$ cat config.mk
export PLATFORM = asap7
export DESIGN_NAME = serial_word_collector
export DESIGN_NICKNAME = d
export VERILOG_FILES = /design/src/rtl/serial_word_collector_pkg.sv /design/src/rtl/serial_word_collector_slot.sv /design/src/rtl/serial_word_collector.sv
export SDC_FILE = /design/constraint.sdc
export NUM_CORES = 1
export LEC_CHECK = 0
export ABC_CLOCK_PERIOD_IN_PS = 276
export BUFFER_PORTS_ARGS = -buffer_cell BUFx2_ASAP7_75t_R
export CAP_MARGIN = 15
export CORE_ASPECT_RATIO = 1.5
export CORE_UTILIZATION = 24
export CORNER = TC
export CTS_CLUSTER_SIZE = 28
export DETAILED_ROUTE_END_ITERATION = 6
export PLACE_DENSITY = 0.51
export SLEW_MARGIN = 20
export SYNTH_ARGS = -nofsm -noshare
export SYNTH_HDL_FRONTEND = slang
export SYNTH_SLANG_ARGS = --single-unit
$ cat constraint.sdc
# times in ps, capacitances in fF
create_clock -name clk -period 276 [get_ports clk]
set_input_delay 13.8 -clock clk [delete_from_list [all_inputs] [get_ports clk]]
set_output_delay 13.8 -clock clk [all_outputs]
set_load 2 [all_outputs]
$ cat src/rtl/serial_word_collector_pkg.sv
`default_nettype none
// ============================================================================
// Module      : serial_word_collector_pkg
// Description : Shared constants for the serial word collector.
// Revision    : 1.0 - initial release
// ============================================================================
package serial_word_collector_pkg;

  // Word width matches the upstream 8-bit shift stage.
  localparam int C_DATA_W = 8;
  localparam int C_CNT_W  = 4;

  localparam logic [0:0] ST_IDLE    = 1'b0;
  localparam logic [0:0] ST_COLLECT = 1'b1;

endpackage : serial_word_collector_pkg
`default_nettype wire

$ cat src/rtl/serial_word_collector_slot.sv
`default_nettype none
// ============================================================================
// Module      : word_out_slot
// Description : Single-entry valid/ready holding register.
// Revision    : 1.0 - initial release
// ============================================================================
module word_out_slot #(
  parameter int DATA_W = 8
) (
  input  logic              clk,
  input  logic              rst,
  input  logic              i_load,
  input  logic [DATA_W-1:0] i_load_data,
  input  logic              i_ready,
  output logic              o_valid,
  output logic [DATA_W-1:0] o_data,
  output logic              o_load_accepted
);

  logic              r_valid;
  logic [DATA_W-1:0] r_data;
  logic              w_slot_free;

  // Slot is free when empty or being drained this very cycle.
  assign w_slot_free     = ~r_valid | i_ready;
  assign o_load_accepted = i_load & w_slot_free;

  always_ff @(posedge clk or posedge rst) begin
    if (rst) begin
      r_valid <= 1'b0;
      r_data  <= '0;
    end else if (o_load_accepted) begin
      r_valid <= 1'b1;
      r_data  <= i_load_data;
    end else if (r_valid && i_ready) begin
      r_valid <= 1'b0;
    end
  end

  assign o_valid = r_valid;
  assign o_data  = r_data;

endmodule : word_out_slot
`default_nettype wire

$ cat src/rtl/serial_word_collector.sv
`default_nettype none
// ============================================================================
// Module      : serial_word_collector
// Description : Reassembles a serial bit stream into DATA_W-bit words.
// Revision    : 1.0 - initial release
// ============================================================================
module serial_word_collector
  import serial_word_collector_pkg::*;
#(
  parameter int DATA_W = C_DATA_W,
  parameter int CNT_W  = C_CNT_W
) (
  input  logic              clk,
  input  logic              rst,
  input  logic              i_bit_in,
  input  logic              i_bit_valid,
  input  logic              i_msb_first,
  input  logic              i_frame_abort,
  output logic [DATA_W-1:0] o_word_out,
  output logic              o_word_valid,
  input  logic              i_word_ready,
  output logic [CNT_W-1:0]  o_bit_count,
  output logic              o_overflow,
  output logic              o_busy
);

  localparam logic [CNT_W-1:0] C_LAST_CNT = CNT_W'(DATA_W - 1);

  logic [0:0]        r_state;
  logic [DATA_W-1:0] r_shreg;
  logic [CNT_W-1:0]  r_count;
  logic              r_order;
  logic              r_overflow;

  logic [DATA_W-1:0] w_first_bits;
  logic [DATA_W-1:0] w_shift_next;
  logic              w_last_bit;
  logic              w_complete;
  logic              w_load_accepted;

  // First bit of a word uses the live order input; later bits use the captured one.
  assign w_first_bits = i_msb_first ? {{(DATA_W-1){1'b0}}, i_bit_in}
                                    : {i_bit_in, {(DATA_W-1){1'b0}}};
  assign w_shift_next = r_order ? {r_shreg[DATA_W-2:0], i_bit_in}
                                : {i_bit_in, r_shreg[DATA_W-1:1]};

  assign w_last_bit = (r_count == C_LAST_CNT);
  assign w_complete = (r_state == ST_COLLECT) & i_bit_valid & w_last_bit & ~i_frame_abort;

  always_ff @(posedge clk or posedge rst) begin
    if (rst) begin
      r_state    <= ST_IDLE;
      r_shreg    <= '0;
      r_count    <= '0;
      r_order    <= 1'b1;
      r_overflow <= 1'b0;
    end else begin
      if (w_complete && !w_load_accepted) begin
        r_overflow <= 1'b1;
      end
      if (i_frame_abort) begin
        r_state <= ST_IDLE;
        r_shreg <= '0;
        r_count <= '0;
      end else if (i_bit_valid) begin
        case (r_state)
          ST_IDLE: begin
            r_order <= i_msb_first;
            r_shreg <= w_first_bits;
            r_count <= CNT_W'(1);
            r_state <= ST_COLLECT;
          end
          ST_COLLECT: begin
            r_shreg <= w_shift_next;
            if (w_last_bit) begin
              r_count <= '0;
              r_state <= ST_IDLE;
            end else begin
              r_count <= r_count + CNT_W'(1);
            end
          end
          default: begin
            r_state <= ST_IDLE;
            r_count <= '0;
          end
        endcase
      end
    end
  end

  word_out_slot #(
    .DATA_W (DATA_W)
  ) u_slot (
    .clk             (clk),
    .rst             (rst),
    .i_load          (w_complete),
    .i_load_data     (w_shift_next),
    .i_ready         (i_word_ready),
    .o_valid         (o_word_valid),
    .o_data          (o_word_out),
    .o_load_accepted (w_load_accepted)
  );

  assign o_bit_count = r_count;
  assign o_overflow  = r_overflow;
  assign o_busy      = (r_state == ST_COLLECT);

endmodule : serial_word_collector
`default_nettype wire

# --- After elaboration in Yosys (flattened, before gate mapping) ---
# Cells that the tools add are included.
classes:
  mux: 15
  add_sub_neg: 1
  n_bitwise: 8
  eq_ne: 1
  n_reduce_logical: 6
op_table:
  columns: ["op", "count"]
  rows:
  - ["2-to-1 mux 8 bit", 4]
  - ["case mux 8 bit (2 select lines)", 1]
  - ["2-to-1 mux 4 bit", 3]
  - ["case mux 4 bit (2 select lines)", 1]
  - ["2-to-1 mux 1 bit", 5]
  - ["adder 4 x 1 -> 4 bit, second input constant", 1]
  - ["AND 1 bit", 4]
  - ["equality test 4 x 3 -> 1 bit, second input constant", 1]
  - ["nonzero test 2 bit", 2]
  - ["NOT 1 bit", 3]
  - ["AND reduction 3 bit", 1]
  - ["logical AND 1 bit", 2]
  - ["case mux 1 bit (2 select lines)", 1]
  - ["logical NOT 1 bit", 1]
  - ["OR 1 bit", 1]
totals:
  reg_bits: 24
  input_bits: 7

# --- Depth between registers and ports, before layout ---
# Gate-level depths: netlist of the first run.
logic_depth:
  word_depth: 6
  depth_mapped: 7
  depth_no_buf: 4

# --- Hierarchy ---
# A second synthesis of the first run with hierarchy kept.
unflattened:
  hier_cells: 131
  hier_area_um2: 17.919
by_module_without_submodules:
  columns: ["module", "area_per_inst_um2", "seq_area_each_um2", "instances", "cells_per_inst"]
  rows:
  - ["serial_word_collector", 12.174, 5.686, 1, 91]
  - ["word_out_slot", 5.745, 3.412, 1, 40]

# --- Worst setup path after synthesis of the first run ---
# Ideal clock, no wire load.
synth_timing:
  path_type: "reg-to-reg"
  start: "register r_count[0], in the netlist o_bit_count[0]"
  end: "register u_slot.r_data[4], in the netlist u_slot.o_data[4]"
  arrival_time_ps: 213.1
  setup_time_ps: 23.4
  path_stages_with_launch: 6
  path_slack_ps: 39.5
  synth_period_minus_slack_ps: 236.5
  n_path_buf: 2
  path_cell_list: "DFFASRHQNx1 > OR3x1 > OR5x1 > BUFx6f > BUFx12f > OAI21x1"
synth_between:
  elab_chain_cells: 4
synth_rtl:
  columns: ["item", "line_no", "text"]
  rows:
  - ["start, declared", "serial_word_collector.sv:31", "logic [CNT_W-1:0] r_count;"]
  - ["start signal, assigned", "serial_word_collector.sv:79", "r_count <= r_count + CNT_W'(1);"]
  - ["equality test 4 x 3 -> 1 bit", "serial_word_collector.sv:47", "assign w_last_bit = (r_count == C_LAST_CNT);"]
  - ["AND 1 bit (2 in a row)", "serial_word_collector.sv:48", "assign w_complete = (r_state == ST_COLLECT) & i_bit_valid & w_last_bit & ~i_frame_abort;"]
  - ["AND 1 bit", "serial_word_collector_slot.sv:26", "assign o_load_accepted = i_load & w_slot_free;"]
  - ["end signal, assigned", "serial_word_collector_slot.sv:34", "r_data <= i_load_data;"]
  - ["end, declared", "serial_word_collector_slot.sv:21", "logic [DATA_W-1:0] r_data;"]
# Every way passes these cells.
# A chain may end at the register's enable or synchronous reset.

# --- Final worst setup path of the first run ---
layout_timing:
  start: "register r_count[1], in the netlist o_bit_count[1]"
  end: "register u_slot.r_data[1], in the netlist u_slot.o_data[1]"
# The elaborated chain is that of the path after synthesis.

==> metrics.md, run 1 <==
| Metric | Value |
|---|---|
| Element type at the critical path start | `register` |
| Highest ir drop seen on vdd | `0.001485 V` |
| Unrepaired setup endpoints after global routing | `false` |
| Total Neg Setup Slack | `0 ps` |
| YS warnings | `1` |
| Clock root cell | `BUFx2_ASAP7_75t_R` |
| Area of the mapped netlist | `18.55 µm²` |
| Sinks on Clock Net | `24` |
| Filler Cell Count | `395` |
| Seq/Total Area, Yosys | `0.4906` |
| Top routing layer used | `M5` |
| Maximum net fanout on the critical path | `16` |
| Number of buffers added on ports | `21` |
| Worst clock skew | `6.019 ps` |
| TritonCTS clock tree | `built` |
| Most numerous cell in the Yosys netlist | `DFFASRHQNx1_ASAP7_75t_R` |
| Worst max-slew margin expressed relative to the limit | `0.6002` |
| Floorplan Core Area | `75.06 µm²` |
| Share of layout cells above drive strength 1 | `0.3500` |
| Row count | `39` |
| Total number of H-tree levels | `1` |
| Slowest cell on crit path | `DFFASRHQNx1_ASAP7_75t_R` |
| Required time at the endpoint of the critical path | `315 ps` |
| Delay of the slowest cell on the worst path | `76 ps` |
| Routed length on M4 | `14 µm` |
| Top cell family by delay on the critical path | `simple AND/OR/NAND/NOR gates` |
| Classification of the worst-slack hold path | `in -> reg` |
| Number of setup buffers added after CTS | `0` |
| Total of max-cap violations | `0` |
| Flop and latch count out of synthesis | `24` |
| GRT Resource Usage Total | `0.03807` |
| DIE HEIGHT | `12.77 µm` |
| Transition time at the pin with the least slew margin | `127.9 ps` |
| Most area-hungry cell type in the Yosys netlist | `DFFASRHQNx1_ASAP7_75t_R` |
| Net total in the final layout | `188` |
| Combined area of the multi-input logic cells | `7.655 µm²` |
| Maximum buffer depth of the clock tree | `2` |
| Total length of routed wires | `339 µm` |
| Fraction of power consumed by combinational cells | `0.264` |
| Antenna-violating nets left | `0` |
| Routed length on M2 | `135 µm` |
| Clock slew seen by the registers of the worst setup and hold paths | `43 ps` |
| Async set or reset register ratio after synthesis | `1.000` |
| Net Sw Power | `0.00006035 W` |
| Tot Pwr | `0.0001781 W` |
| I/O pins | `22` |
| Number of vias per cell after detailed routing | `4.783` |
| Number of buffers inserted during clock tree synthesis | `3` |
| CP arrival | `288 ps` |
| Weighted congestion at the end of routability-driven global placement | `0.5046` |
| First-pass GRT wire length | `577 µm` |
| Area of all sequential standard cells | `9.098 µm²` |
| Routed wire length per instance | `1.314 µm` |
| Initial Utilization | `0.2471` |
| Post-layout min period | `249.8 ps` |
| Outcome | `complete, no violations` |
| Main flop type after synthesis | `DFFASRHQNx1_ASAP7_75t_R` |
| Number of unique standard cell types used by synthesis | `24` |
| Leading cell types by total area after synthesis | `DFFASRHQNx1_ASAP7_75t_R 49%, AO21x1_ASAP7_75t_R 5.7%, INVx1_ASAP7_75t_R 5.2%, NAND2x1_ASAP7_75t_R 4.7%, AND2x2_ASAP7_75t_R 4.2%` |
| Category of the most critical setup path | `reg -> reg` |
| Final-report setup violation count | `0` |
| Fin crit share | `0.9049` |
| Clk Latency, worst-skew pair | `51 ps` |
| Detail Route M3 WL | `177 µm` |
| Area fraction of the dominant cell type after synthesis | `0.4906` |
| Synth-to-layout area growth | `28.06%` |
| Die outline width | `9.177 µm` |
| Post-synthesis cell count | `129` |
| Violation count after the first detailed-route iteration | `25` |
| Cell-internal power | `0.0001178 W` |
| Proportion of total power due to net switching | `0.3388` |
| Power density over cell area | `7500 nW/µm²` |
| Fraction of power consumed by sequential logic | `0.428` |
| Post-DP HPWL | `267.2 µm` |
| Max-slew violation count | `0` |
| Series of cell instances along the critical path | `OR3x1 -> OR5x1 -> BUFx6f -> NAND2x1 -> OA21x2` |
| Number of design rule violations left after detail routing | `0` |
| Die Area | `117.2 µm²` |
| Avg Cell Area, Syn | `0.1438 µm²` |
| Initial DRT Pass Iterations | `2` |
| Antenna fix cells | `0` |
| Hold violation total from the final report | `0` |
| Most common library cells after synthesis | `24 x DFFASRHQNx1_ASAP7_75t_R, 22 x INVx1_ASAP7_75t_R, 12 x AO21x1_ASAP7_75t_R, 10 x NAND2x1_ASAP7_75t_R, 9 x AND2x2_ASAP7_75t_R` |
| Upper clock frequency limit | `4004 MHz` |
| Critical path capture point type | `register` |
| Remaining global-route overflow | `0` |
| Pin count of the biggest net entering global routing | `17` |
| Proportion of power drawn by the clock network | `0.308` |
| Buffering stage count on the worst path with inverters included | `1` |
| Lkg Pwr | `15.69 nW` |
| Vias in the first global route | `1262` |
| Worst hold slack | `1.897 ps` |
| Total number of vias | `1234` |
[tightest hold or removal path: stages]
cell	delay, ps
BUFx2_ASAP7_75t_R	19
OR2x2_ASAP7_75t_R	30
OAI22x1_ASAP7_75t_R	11
[layer usage]
layer  global-route usage  vias up
M7                      0        -
M6                      0        0
M5                0.01470        0
M4                0.01095       13
M3                0.08425       33
M2                0.07452      695
M1                      -      493
[power by group through the flow]
| stage | Combinational [W] | Sequential, W | Clock, W |
|---|---|---|---|
| after floorplan | 0.0000379 | 0.0000785 | 0 |
| after global placement | 0.0000465 | 0.0000789 | 0 |
| after detailed placement | 0.0000464 | 0.0000789 | 0 |
| after CTS | 0.0000475 | 0.0000763 | 0.0000561 |
| after global routing | 0.0000502 | 0.0000765 | 0.0000592 |
| final | 0.0000470 | 0.0000762 | 0.0000549 |
[flip-flops by register name (all words and copies together) (netlist names)]
name	flops
o_bit_count	4
r_shreg	8
u_slot.o_valid	1
o_busy	1
o_overflow	1
u_slot.o_data	8
r_order	1
[kinds of logic (layout without fill, tap and decap cells)]
group	after synthesis	in the layout	share of synthesized area
buf+inv	28	56	0.09434
flops	24	24	0.4906
other cells	1	24	0.002358
simple gates	43	43	0.2170
compound gates	33	33	0.1958
[what timing repair did]
item / 4_1_cts / 5_1_grt
resized for setup: 0 / 0
hold buffers: 4 / 0
hold endpoints to repair: 18 / 0
[final cells by class]
cell class                 count  area share
clock buffer                   4     0.01657
inverter                      22     0.04052
multi-input combinational     76      0.3223
sequential                    24      0.3831
tap                           78     0.09576
tie                           24     0.04420
timing repair buffer          30     0.09761
[path summary, 6_finish.rpt]
| check | cells past startpoint | slack [ps] | to | start |
|---|---|---|---|---|
| min | 3 | 2 | r_shreg[6] | i_frame_abort |
| max reg2reg | 5 | 26 | u_slot.o_data[1] | o_bit_count[1] |
| min reg2reg | 1 | 58 | r_shreg[5] | r_shreg[5] |
| max | 5 | 26 | u_slot.o_data[1] | o_bit_count[1] |
| max in group asynchronous | 4 | 191 | u_slot.o_data[2] | rst |
| min in group asynchronous | 3 | 3 | r_shreg[7] | rst |
[layout by cell type, fill, tap and decap left out, drive strengths merged, types with 2 or more instances in the layout]
cell / count
OAI22: 4
OR3: 4
TIEHI: 24
AO32: 2
AND3: 2
AND2: 9
OAI21: 4
OA21: 7
NOR2: 7
NAND2: 13
DFFASRHQN: 24
OA211: 2
OR2: 5
BUF: 34
AO21: 12
INV: 22
AND4: 2
[per-stage QoR]
stage / setup slack, ps / area [µm²] / utilization / std cells
global placement: 30.78 / 23.07 / 0.3073 / 250
finish: 26.24 / 23.75 / 0.3164 / 258
CTS: 26.74 / 23.75 / 0.3164 / 258
floorplan: 39.51 / 19.55 / - / 152
global route: 20.00 / 23.75 / 0.3164 / 258
detailed placement: 27.60 / 23.07 / 0.3073 / 250
Power figures use the tool's default switching activity.
==> run 2: changes to the inputs <==
--- a/config.mk
+++ b/config.mk
@@ -13,6 +13,7 @@
 export CORNER = TC
 export CTS_CLUSTER_SIZE = 28
 export DETAILED_ROUTE_END_ITERATION = 6
+export GPL_TIMING_DRIVEN = 0
 export PLACE_DENSITY = 0.51
 export SLEW_MARGIN = 20
 export SYNTH_ARGS = -nofsm -noshare
==> run 2 against run 1 <==
Via count decreased by 1.1%. Clock-buffer cell count down 1. Combinational power down 2%. Final area fell by 0.12%. Clock power decreased by 25%. Largest power group unchanged. Highest routed layer unchanged.
==> metrics.md, run 2 (synthesized netlist as in run 1, its figures left out) <==
| Metric | Value |
|---|---|
| Outcome | `complete, no violations` |
| Final core utilization | `0.3160 (-0.0003890)` |
| Total of max-cap violations | `0 (unchanged)` |
| Capture instance of the worst register-to-register path | `u_slot.o_data[4]` |
| Post-layout min period | `257.9 ps (+8.121 ps)` |
| Series of cell instances along the critical path | `OR3x1 -> OR5x1 -> BUFx6f -> BUFx12f -> OAI21x1` |
| Upper clock frequency limit | `3878 MHz (-3.1%)` |
| TritonCTS clock tree | `built` |
| Leading cell type in the layout, fill and taps excluded | `BUFx2_ASAP7_75t_R` |
| Die outline width | `9.177 µm (unchanged)` |
| Critical path capture point type | `register` |
| I/O pins | `22 (unchanged)` |
| Transition time at the pin with the least slew margin | `203.1 ps (+75.17 ps)` |
| Post-DP HPWL | `253.2 µm (-5.2%)` |
| CP arrival | `289 ps (about the same)` |
| Capture point of the worst path | `u_slot.o_data[4]` |
| Worst clock skew | `4.860 ps (-1.159 ps)` |
| Power density over cell area | `6908 nW/µm² (-7.9%)` |
| Critical hold path startpoint | `i_bit_in` |
| Total number of H-tree levels | `1 (unchanged)` |
| Maximum buffer depth of the clock tree | `2 (unchanged)` |
| DIE HEIGHT | `12.77 µm (unchanged)` |
| Violation count after the first detailed-route iteration | `29 (+16%)` |
| Routed wire length per instance | `1.309 µm (-0.41%)` |
| Slowest cell on crit path | `DFFASRHQNx1_ASAP7_75t_R` |
| Final-report setup violation count | `0 (unchanged)` |
| Share of layout cells above drive strength 1 | `0.3427 (-0.007303)` |
| Element type at the critical path start | `register` |
| Lkg Pwr | `16.20 nW (+3.2%)` |
| Total length of routed wires | `335 µm (-1.2%)` |
| Register-to-Register Setup Slack | `18 ps (-8 ps)` |
| Weighted congestion at the end of routability-driven global placement | `0.4939 (-2.1%)` |
| First-pass GRT wire length | `571 µm (-1.0%)` |
| Maximum net fanout on the critical path | `10 (-6)` |
| Filler Cell Count | `386 (-2.3%)` |
| Floorplan Core Area | `75.06 µm² (unchanged)` |
| Synth-to-layout area growth | `27.91%` |
| Highest ir drop seen on vdd | `0.001448 V (-2.5%)` |
| Initial DRT Pass Iterations | `2 (unchanged)` |
| Instance count along the most critical hold path | `3 (unchanged)` |
| Required time at the endpoint of the critical path | `308 ps (-7 ps)` |
| Row count | `39 (unchanged)` |
| Clock root cell | `BUFx2_ASAP7_75t_R` |
| Number of buffers inserted during clock tree synthesis | `3 (unchanged)` |
| Reg-to-Reg Start | `o_bit_count[0]` |
| Category of the most critical setup path | `reg -> reg` |
| Unrepaired setup endpoints after global routing | `false` |
| Worst max-slew margin expressed relative to the limit | `0.3652 (-0.2349)` |
| Number of vias per cell after detailed routing | `4.770 (-0.28%)` |
| Clk Latency, worst-skew pair | `49 ps (-2 ps)` |
| Max-slew violation count | `0 (unchanged)` |
| Fin crit share | `0.9343 (+0.02942)` |
| Clock slew seen by the registers of the worst setup and hold paths | `40 ps (-3 ps)` |
| Delay of the slowest cell on the worst path | `80 ps (+5 ps)` |
| Die Area | `117.2 µm² (unchanged)` |
| Most used cells in the layout excluding fill and tap cells | `28 x BUFx2_ASAP7_75t_R, 24 x DFFASRHQNx1_ASAP7_75t_R, 24 x TIEHIx1_ASAP7_75t_R` |
| Net total in the final layout | `187 (-0.53%)` |
| GRT Resource Usage Total | `0.03760 (-0.0004615)` |
| Depth of the most critical reg-to-reg path | `5 (unchanged)` |
| Number of design rule violations left after detail routing | `0 (unchanged)` |
| Number of setup buffers added after CTS | `0 (unchanged)` |
| Number of buffers added on ports | `20 (-4.8%)` |
| Remaining global-route overflow | `0 (unchanged)` |
| Total Neg Setup Slack | `0 ps (unchanged)` |
| Initial Utilization | `0.2471 (unchanged)` |
| Worst hold slack | `3.838 ps (+1.942 ps)` |
| Launching instance or port of the critical path | `o_bit_count[0]` |
| Pin count of the biggest net entering global routing | `25 (+8)` |
| Classification of the worst-slack hold path | `in -> reg` |
| Total number of vias | `1221 (-1.1%)` |
| Vias in the first global route | `1227 (-2.8%)` |
| Sinks on Clock Net | `24 (unchanged)` |
| Antenna fix cells | `0 (unchanged)` |
| Antenna-violating nets left | `0 (unchanged)` |
| Hold violation total from the final report | `0 (unchanged)` |
run 2: changes by cell type in the layout (fill, tap and decap cells not counted), sizes merged:
cell and change:
BUF -2
run 2: final cells by class:
cell class              instances  area, µm²  share of cell area
plain buffers                   6     0.7873             0.03319
clock buffers                   3     0.2187            0.009219
inverters                      22     0.9623             0.04057
multi-input cells              76      7.655              0.3227
flip-flops and latches         24      9.098              0.3835
well taps                      78      2.274             0.09588
tie cells                      24      1.050             0.04425
repair buffers                 23      1.677             0.07068
run 2: through the flow:
step | setup slack, ps | power [W] | instances | cell area [µm²]
after floorplan | 39.51 | 0.0001164 | 152 | 19.55
after global placement | 23.35 | 0.0001249 | 250 | 23.28
after detailed placement | 23.83 | 0.0001247 | 250 | 23.28
after CTS | 18.29 | 0.0001657 | 256 | 23.72
after global routing | 13.11 | 0.0001714 | 256 | 23.72
final | 18.12 | 0.0001639 | 256 | 23.72
run 2: timing repair:
| action | in CTS | in global routing |
|---|---|---|
| hold buffers | 3 | 0 |
| endpoints found under the hold margin | 6 | 0 |
| resized for setup | 0 | 0 |
| setup endpoints to repair | 0 | 0 |
run 2: routing by layer:
layer	up-vias	part of all wire	routed length (µm)	track usage
M1	490	-	-	-
M2	686	0.39	132	0.07505
M3	32	0.53	176	0.08215
M4	13	0.048	16	0.01197
M5	0	0.030	10	0.01326
M6	0	0	0	0
M7	-	0	0	0
run 2: worst min path at each step:
stage                       to  slack [ps]
floorplan           o_overflow          32
detailed placement  o_overflow          53
CTS                 r_shreg[0]           3
finish              r_shreg[0]           4
global route        r_shreg[0]           2
global placement    o_overflow          53
run 2: critical path, delay by kind of cell (launching register included):
| kind | cells | cell delay (ps) |
|---|---|---|
| compound gates | 1 | 13 |
| buf+inv | 2 | 48 |
| flops | 1 | 80 |
| simple gates | 2 | 95 |
run 2: power breakdown:
group	total (W)	switching (W)	internal, W
registers	0.0000763	0.00000297	0.0000733
logic	0.0000462	0.0000257	0.0000205
clock network	0.0000414	0.0000299	0.0000114
